--- src/rtl/sudoku_grid_loader_if.sv ---
// Bundles the UART-side byte strobe, the solver-side grid handshake and the
// loader status outputs into one port.
//   master : byte source / grid consumer (drives byte_ready, uart_byte, grid_ack)
//   slave  : the loader (drives grid_valid, grid, cell_count, frame_err, overrun)
interface sudoku_grid_loader_if #(
  parameter int N_CELLS = 81,
  parameter int CELL_W  = 4,
  parameter int IDX_W   = 7
);
  logic                        byte_ready;
  logic [7:0]                  uart_byte;
  logic                        grid_ack;
  logic                        grid_valid;
  logic [N_CELLS*CELL_W-1:0]   grid;
  logic [IDX_W-1:0]            cell_count;
  logic                        frame_err;
  logic                        overrun;

  modport master (
    output byte_ready, uart_byte, grid_ack,
    input  grid_valid, grid, cell_count, frame_err, overrun
  );

  modport slave (
    input  byte_ready, uart_byte, grid_ack,
    output grid_valid, grid, cell_count, frame_err, overrun
  );
endinterface

--- src/rtl/sudoku_grid_loader.sv ---
// Parses ASCII puzzle text arriving from the UART receiver into a packed grid
// of N_CELLS cells (CELL_W bits each, 0 = empty) and offers the completed grid
// to the solver with a valid/ack handshake. Single clock domain.
// Ports:
//   uart_sampling_clk : clock
//   rst               : asynchronous reset, active-high
//   bus (slave)       : byte_ready/uart_byte in, grid_ack in,
//                       grid_valid/grid/cell_count/frame_err/overrun out
// Characters: '1'..'9' give a value, '0' or '.' give an empty cell,
// space/CR/LF/',' are skipped, anything else is a framing error that is
// cleared only by an LF.
module sudoku_grid_loader #(
  parameter int N_CELLS = 81,
  parameter int CELL_W  = 4,
  parameter int IDX_W   = 7
) (
  input  logic                  uart_sampling_clk,
  input  logic                  rst,
  sudoku_grid_loader_if.slave   bus
);

  typedef enum logic [1:0] {
    S_LOAD = 2'd0,
    S_FULL = 2'd1,
    S_ERR  = 2'd2
  } state_t;

  state_t                      r_state;
  state_t                      w_next_state;
  logic                        r_byte_ready_q;
  logic [N_CELLS*CELL_W-1:0]   r_grid;
  logic [IDX_W-1:0]            r_cell_count;
  logic                        r_grid_valid;
  logic                        r_overrun;

  logic                        w_strb;
  logic                        w_is_cell;
  logic                        w_is_skip;
  logic                        w_is_bad;
  logic                        w_is_lf;
  logic                        w_last;
  logic [7:0]                  w_digit_off;
  logic [CELL_W-1:0]           w_value;

  // A level held for several cycles must count as a single byte.
  assign w_strb = bus.byte_ready & ~r_byte_ready_q;
  assign w_last = (r_cell_count == IDX_W'(N_CELLS - 1));

  // Character classification of the byte on the bus.
  always_comb begin
    w_is_cell   = 1'b0;
    w_is_skip   = 1'b0;
    w_value     = '0;
    w_digit_off = bus.uart_byte - 8'h30;
    if (bus.uart_byte >= 8'h31 && bus.uart_byte <= 8'h39) begin
      w_is_cell = 1'b1;
      w_value   = w_digit_off[CELL_W-1:0];
    end else if (bus.uart_byte == 8'h30 || bus.uart_byte == 8'h2E) begin
      w_is_cell = 1'b1;
    end else if (bus.uart_byte == 8'h20 || bus.uart_byte == 8'h0D ||
                 bus.uart_byte == 8'h0A || bus.uart_byte == 8'h2C) begin
      w_is_skip = 1'b1;
    end
    w_is_bad = ~w_is_cell & ~w_is_skip;
    w_is_lf  = (bus.uart_byte == 8'h0A);
  end

  always_comb begin
    w_next_state = r_state;
    case (r_state)
      S_LOAD: begin
        if (w_strb && w_is_cell && w_last) w_next_state = S_FULL;
        else if (w_strb && w_is_bad)       w_next_state = S_ERR;
      end
      S_FULL: begin
        if (bus.grid_ack) w_next_state = S_LOAD;
      end
      S_ERR: begin
        if (w_strb && w_is_lf) w_next_state = S_LOAD;
      end
      default: w_next_state = S_LOAD;
    endcase
  end

  always_ff @(posedge uart_sampling_clk or posedge rst) begin
    if (rst) r_state <= S_LOAD;
    else     r_state <= w_next_state;
  end

  always_ff @(posedge uart_sampling_clk or posedge rst) begin
    if (rst) begin
      r_byte_ready_q <= 1'b0;
      r_grid         <= '0;
      r_cell_count   <= '0;
      r_grid_valid   <= 1'b0;
      r_overrun      <= 1'b0;
    end else begin
      r_byte_ready_q <= bus.byte_ready;
      // Any strobe while full is dropped, even alongside grid_ack.
      r_overrun      <= (r_state == S_FULL) && w_strb;
      case (r_state)
        S_LOAD: begin
          if (w_strb && w_is_cell) begin
            // Decoded write keeps the cell index in range for every count value.
            for (int unsigned k = 0; k < N_CELLS; k++) begin
              if (r_cell_count == IDX_W'(k)) r_grid[k*CELL_W +: CELL_W] <= w_value;
            end
            r_cell_count <= r_cell_count + 1'b1;
            if (w_last) r_grid_valid <= 1'b1;
          end else if (w_strb && w_is_bad) begin
            r_cell_count <= '0;
          end
        end
        S_FULL: begin
          if (bus.grid_ack) begin
            r_grid_valid <= 1'b0;
            r_cell_count <= '0;
          end
        end
        S_ERR: begin
          if (w_strb && w_is_lf) r_cell_count <= '0;
        end
        default: r_cell_count <= '0;
      endcase
    end
  end

  assign bus.grid       = r_grid;
  assign bus.cell_count = r_cell_count;
  assign bus.grid_valid = r_grid_valid;
  assign bus.overrun    = r_overrun;
  assign bus.frame_err  = (r_state == S_ERR);

endmodule

--- src/flat_wrapper.sv ---
// flat-port wrapper written by rule: the top's interface ports become plain ports
module sudoku_grid_loader_flat 
#(
  parameter int N_CELLS = 81,
  parameter int CELL_W  = 4,
  parameter int IDX_W   = 7
)
  (uart_sampling_clk, rst, bus_byte_ready, bus_uart_byte, bus_grid_ack, bus_grid_valid, bus_grid, bus_cell_count, bus_frame_err, bus_overrun);
  sudoku_grid_loader_if #(.N_CELLS(N_CELLS), .CELL_W(CELL_W), .IDX_W(IDX_W)) bus_i ();
  input  logic uart_sampling_clk;
  input  logic rst;
  input wire logic [$bits(bus_i.byte_ready)-1:0] bus_byte_ready;
  input wire logic [$bits(bus_i.uart_byte)-1:0] bus_uart_byte;
  input wire logic [$bits(bus_i.grid_ack)-1:0] bus_grid_ack;
  output wire logic [$bits(bus_i.grid_valid)-1:0] bus_grid_valid;
  output wire logic [$bits(bus_i.grid)-1:0] bus_grid;
  output wire logic [$bits(bus_i.cell_count)-1:0] bus_cell_count;
  output wire logic [$bits(bus_i.frame_err)-1:0] bus_frame_err;
  output wire logic [$bits(bus_i.overrun)-1:0] bus_overrun;
  assign bus_i.byte_ready = bus_byte_ready;
  assign bus_i.uart_byte = bus_uart_byte;
  assign bus_i.grid_ack = bus_grid_ack;
  assign bus_grid_valid = bus_i.grid_valid;
  assign bus_grid = bus_i.grid;
  assign bus_cell_count = bus_i.cell_count;
  assign bus_frame_err = bus_i.frame_err;
  assign bus_overrun = bus_i.overrun;
  sudoku_grid_loader #(.N_CELLS(N_CELLS), .CELL_W(CELL_W), .IDX_W(IDX_W)) u_core (.uart_sampling_clk(uart_sampling_clk), .rst(rst), .bus(bus_i));
endmodule
--- config.mk ---
export PLATFORM = ihp-sg13g2
export DESIGN_NAME = sudoku_grid_loader_flat
export DESIGN_NICKNAME = d
export VERILOG_FILES = /design/src/rtl/sudoku_grid_loader_if.sv /design/src/rtl/sudoku_grid_loader.sv /design/src/flat_wrapper.sv
export SDC_FILE = /design/constraint.sdc
export NUM_CORES = 1
export LEC_CHECK = 0
export BUFFER_PORTS_ARGS = -buffer_cell sg13g2_buf_2
export CAP_MARGIN = 5
export CORE_AREA = 35 35 247 250
export DETAILED_ROUTE_END_ITERATION = 16
export DIE_AREA = 0 0 282 285
export PLACE_DENSITY = 0.86
export SYNTH_ARGS = -nofsm -noshare
export SYNTH_HDL_FRONTEND = slang
export SYNTH_SLANG_ARGS = --single-unit
--- constraint.sdc ---
create_clock -name uart_sampling_clk -period 10.8 [get_ports uart_sampling_clk]
set_clock_uncertainty 0.15 [all_clocks]
set_input_delay 1.62 -clock uart_sampling_clk [delete_from_list [all_inputs] [get_ports uart_sampling_clk]]
set_output_delay 1.62 -clock uart_sampling_clk [all_outputs]
set_load 0.05 [all_outputs]
; Word-level counts from Yosys, hierarchy flattened
; Index checks and enable logic that the tools add are counted.
; Widths: inputs -> output; s select.
[classes]
add_sub_neg = 2
n_lt_le_gt_ge = 2
eq_ne = 94
mux = 20
bitwise = 5
n_reduce_logical = 97
[ops]
columns = cell, n
row1 = $reduce_and 3->1, 83
row2 = $eq 7x6->1 const B, 32
row3 = $eq 7x7->1 const B, 17
row4 = $eq 7x5->1 const B, 16
row5 = $eq 7x4->1 const B, 8
row6 = $eq 8x6->1 const B, 4
row7 = $eq 7x3->1 const B, 4
row8 = $mux 7, 4
row9 = $pmux 7 s3, 1
row10 = $eq 8x4->1 const B, 2
row11 = $eq 7x2->1 const B, 2
row12 = $ge 8x6->1 const B, 1
row13 = $le 8x6->1 const B, 1
row14 = $mux 1, 8
row15 = $mux 2, 4
row16 = $add 7x1->7 const B, 1
row17 = $eq 7x1->1 const B, 1
row18 = $logic_not 7->1, 1
row19 = $logic_and 1x1->1, 6
row20 = $ne 2x1->1 const B, 3
row21 = $ne 3x1->1 const B, 2
row22 = $pmux 2 s3, 1
row23 = $logic_or 1x1->1, 4
row24 = $mux 4, 1
row25 = 10 further kinds, 13
[totals]
reg_bits = 336
input_bits = 12
out_inout_bits = 334
word_cells = 306

; Logic depth before layout (Yosys ltp)
[depth]
word_depth = 13
ltp_mapped = 11
mapped_depth_nobuf = 6

; Least setup slack after synthesis
; Ideal clock, no wire load.
[synth_path]
path_kind = input -> register
from = input port bus_uart_byte[3]
to = register u_core.r_grid[312] (netlist: u_core.bus.grid[312])
t_arrival_ns = 2.587
path_slack_ns = 7.936
stages = 11
cell_sequence = buf_8 -> nor2b_2 -> nand4_1 -> a21oi_2 -> buf_8 -> buf_16 -> buf_8 -> nand3_1 -> buf_4 -> nand2_1 -> o21ai_1
[synth_between]
elab_chain_len = 6
elab_cells_between_ends = 11
classes_between = order compare (2) / eq/ne (2) / mux (3) / reduce/logical (4)
[synth_rtl]
columns = element, line_no
row1 = "start, declared", flat_wrapper.sv:13  ; input wire logic [$bits(bus_i.uart_byte)-1:0] bus_uart_byte;
row2 = "parallel branches: the longest is 6 deep, another holds $ge 8x6->1", -
row3 = "end signal, assigned by index", sudoku_grid_loader.sv:106  ; if (r_cell_count == IDX_W'(k)) r_grid[k*CELL_W +: CELL_W] <= w_value;
row4 = "end, declared", sudoku_grid_loader.sv:31  ; logic [N_CELLS*CELL_W-1:0] r_grid;
; Parallel ways; which one is timed is not known.
; A chain may end at the register's enable or synchronous reset.

; Worst setup path in the final report
[layout_path]
from = input port bus_uart_byte[3]
to = register u_core.r_grid[161] (netlist: u_core.bus.grid[161])
; The elaborated chain is that of the path after synthesis.

==> impl_metrics.toml <==
[layout]
layout-drive-gt1-share = 0.240
diodes = 0
area_growth_pct = 18.2
num-nets-final = 1735
seqCellArea_sq_um = 16500
multi_input_area_sq_um = 7260
layout_common_cells = "buf_2, dfrbpq_1, nand2_1"
final_area_sq_um = 30300
fillers = 1941
mostFrequentLayoutCell = "buf_2"

[sta]
drv_fanout = 0
fin_crit_ps = 3830
max_slew_margin = 0.690
period_share = 0.354
max_freq_mhz = 261
drv_slew = 0
worstMarginPinSlew_ps = 777
setup_viol = 0
grt_setup_unrepaired = "false"
setup_tns_ps = 0
hold_viol_final = 0
holdWs_ps = 130

[clocking]
cts.path.max_buffers = 3
insertion_delay_ps = 320
postCtsSetupRepairBufs = 0
tritoncts = "done"
cts_root_buf = "buf_8"
cts_made_buffers = 51
cts_hold_buf = 0
cts_max_level = 3
ctsResizeCount = 0
path_clk_slew_ps = 30
cts.sinks = 336

[power]
seqPwrFrac = 0.599
ir_worst_vdd_mv = 1.78
power_density_nw_per_um2 = 93.3
finalPower_uw = 2830
comb_power_share = 0.025
switching_share = 0.148
leakage_uw = 1.15
clockPowerShare = 0.376
power_switching_uw = 420
internal-power_uw = 2410

[hold_path]
hp-start = "u_core.bus.grid[173]$_DFFE_PP0P_"
worstHoldPathType = "register to register"

[logic_synthesis]
synth_area_sq_um = 25600
syn_avg_cell_area_sq_um = 19.2
synth_top_flop_cell = "dfrbpq_1"
ys_seq_elements = 336
yosysWarningCount = 1
seq_area_frac_synth = 0.642
syn_nets = 1350
ys_types = 32
yosysTopAreaCell = "dfrbpq_1"
synth_top_area_frac = 0.642
yosys-top-cells-area = "dfrbpq_1, o21ai_1, nand2_1"
syn_inst = 1338

[routing]
ant_nets = 0
drt_iter0_drc = 940
vias = 11700
vias_per_cell = 6.79
dr.pass1.iters = 5
routed_wl_mm = 68.3
drc = 0
routedWlPerCell_um = 39.5

[global_route]
grt_pass1_vias = 11400
grt_max_degree = 9
grt_pass1_wl_mm = 97.4
overflow = 0
grt_use_total = 0.107
antenna_found_initial = 0

[worst_setup_path]
reg2reg_from = "u_core.r_byte_ready_q$_DFF_PP0_"
cp-start-kind = "primary input"
cp_slowest_stage_delay_ps = 330
crit_chain = "buf_2 -> nor2b_2 -> nand4_1 -> a21oi_2 -> buf_1 -> buf_1 -> buf_1 -> buf_1 -> buf_1 -> nand3_1 -> nand2_1 -> o21ai_1"
crit_path_end_kind = "register"
cp-startpoint = "bus_uart_byte[3]"
crit_path_frequent_cell = "buf_1"
required_ps = 10830
critPathKind = "primary input to register"
cpMaxStageDelayCell = "nand3_1"
worstPathArrival_ps = 3860
crit_path_max_fanout = 8

[placed_design]
dp_hpwl_mm = 54.1
gp_congestion = 0.592
io_buffers = 345
place_area_sq_um = 27900

[floorplanning]
core-area_sq_um = 44800
dieArea_sq_um = 80400
tapCellCount = 0
die_y_um = 285
ios = 346
die_w_um = 282
start_util = 0.572
core.rowCount = 56

[run_status]
status = "finished clean"

[flow_run]
maxCapViolations = 0
final timing paths:
kind | to | slack (ps) | cells after the start
worst max-delay path | u_core.bus.grid[161]$_DFFE_PP0P_ | 6970 | 12
worst min-delay path | u_core.bus.grid[173]$_DFFE_PP0P_ | 130 | 2
worst max register to register | u_core.bus.grid[161]$_DFFE_PP0P_ | 8250 | 11
worst min register to register | u_core.bus.grid[173]$_DFFE_PP0P_ | 130 | 2
max in group asynchronous | u_core.bus.grid[181]$_DFFE_PP0P_ | 7320 | 9
min in group asynchronous | u_core.bus.grid[56]$_DFFE_PP0P_ | 1480 | 2
area by class of cell:
| cell class | count | share of cell area |
|---|---|---|
| flip-flops and latches | 336 | 0.543 |
| multi-input cells | 840 | 0.240 |
| repair buffers | 485 | 0.137 |
| clock buffers | 57 | 0.0788 |
| inverters | 9 | 0.00162 |
sequential cells by signal (all words and copies together) (netlist names):
name / count
u_core.bus.grid: 324
u_core.r_state: 2
u_core.bus.cell_count: 7
u_core.bus.overrun: 1
u_core.bus.grid_valid: 1
u_core.r_byte_ready_q: 1
worst max-delay path, delay by kind of cell:
kind | cells | cell delay (ps)
simple gates | 4 | 860
buf+inv | 6 | 1020
compound gates | 2 | 350
routing by layer:
| layer | vias to the layer above | global-route usage | wire length, um |
|---|---|---|---|
| Metal1 | 5531 | - | - |
| Metal2 | 5724 | 0.265 | 34600 |
| Metal4 | 10 | 0.00921 | 3690 |
| Metal5 | - | 0.000676 | 126 |
| Metal3 | 458 | 0.165 | 29900 |
logic make-up after synthesis:
family,share of synthesized area
flip-flops,0.642
multiplexers,0.00566
buffers and inverters,0.0747
AND/OR/NAND/NOR,0.154
AO/OA/AOI/OAI,0.124
power groups by stage:
stage	Combinational (uW)	Sequential (uW)	Clock, uW
after floorplan	41.7	1740	0
final	70.8	1690	1060
after detailed placement	69.2	1710	0
after CTS	69.6	1690	1060
after global routing	76.7	1690	1100
after global placement	67.1	1710	0
per-stage QoR:
step | setup WS, ps | utilization | cells
3_5_place_dp | 6790 | 0.623 | 1670
5_1_grt | 6810 | 0.676 | 1727
2_1_floorplan | 3160 | - | 1338
6_report | 6970 | 0.676 | 1727
4_1_cts | 7070 | 0.676 | 1727
3_3_place_gp | 6960 | 0.623 | 1670
cell usage after synthesis, drive strengths merged, types with 3 or more instances:
library cell,number
inv,9
nor4,6
a21o,6
nand3,55
nand2,334
dfrbpq,336
mux2,8
and2,3
o21ai,321
nor2,26
buf,153
or2,3
nand2b,5
nand4,35
nor2b,3
nor3,10
a22oi,6
nand3b,4
a21oi,9
Power figures use the tool's default switching activity.
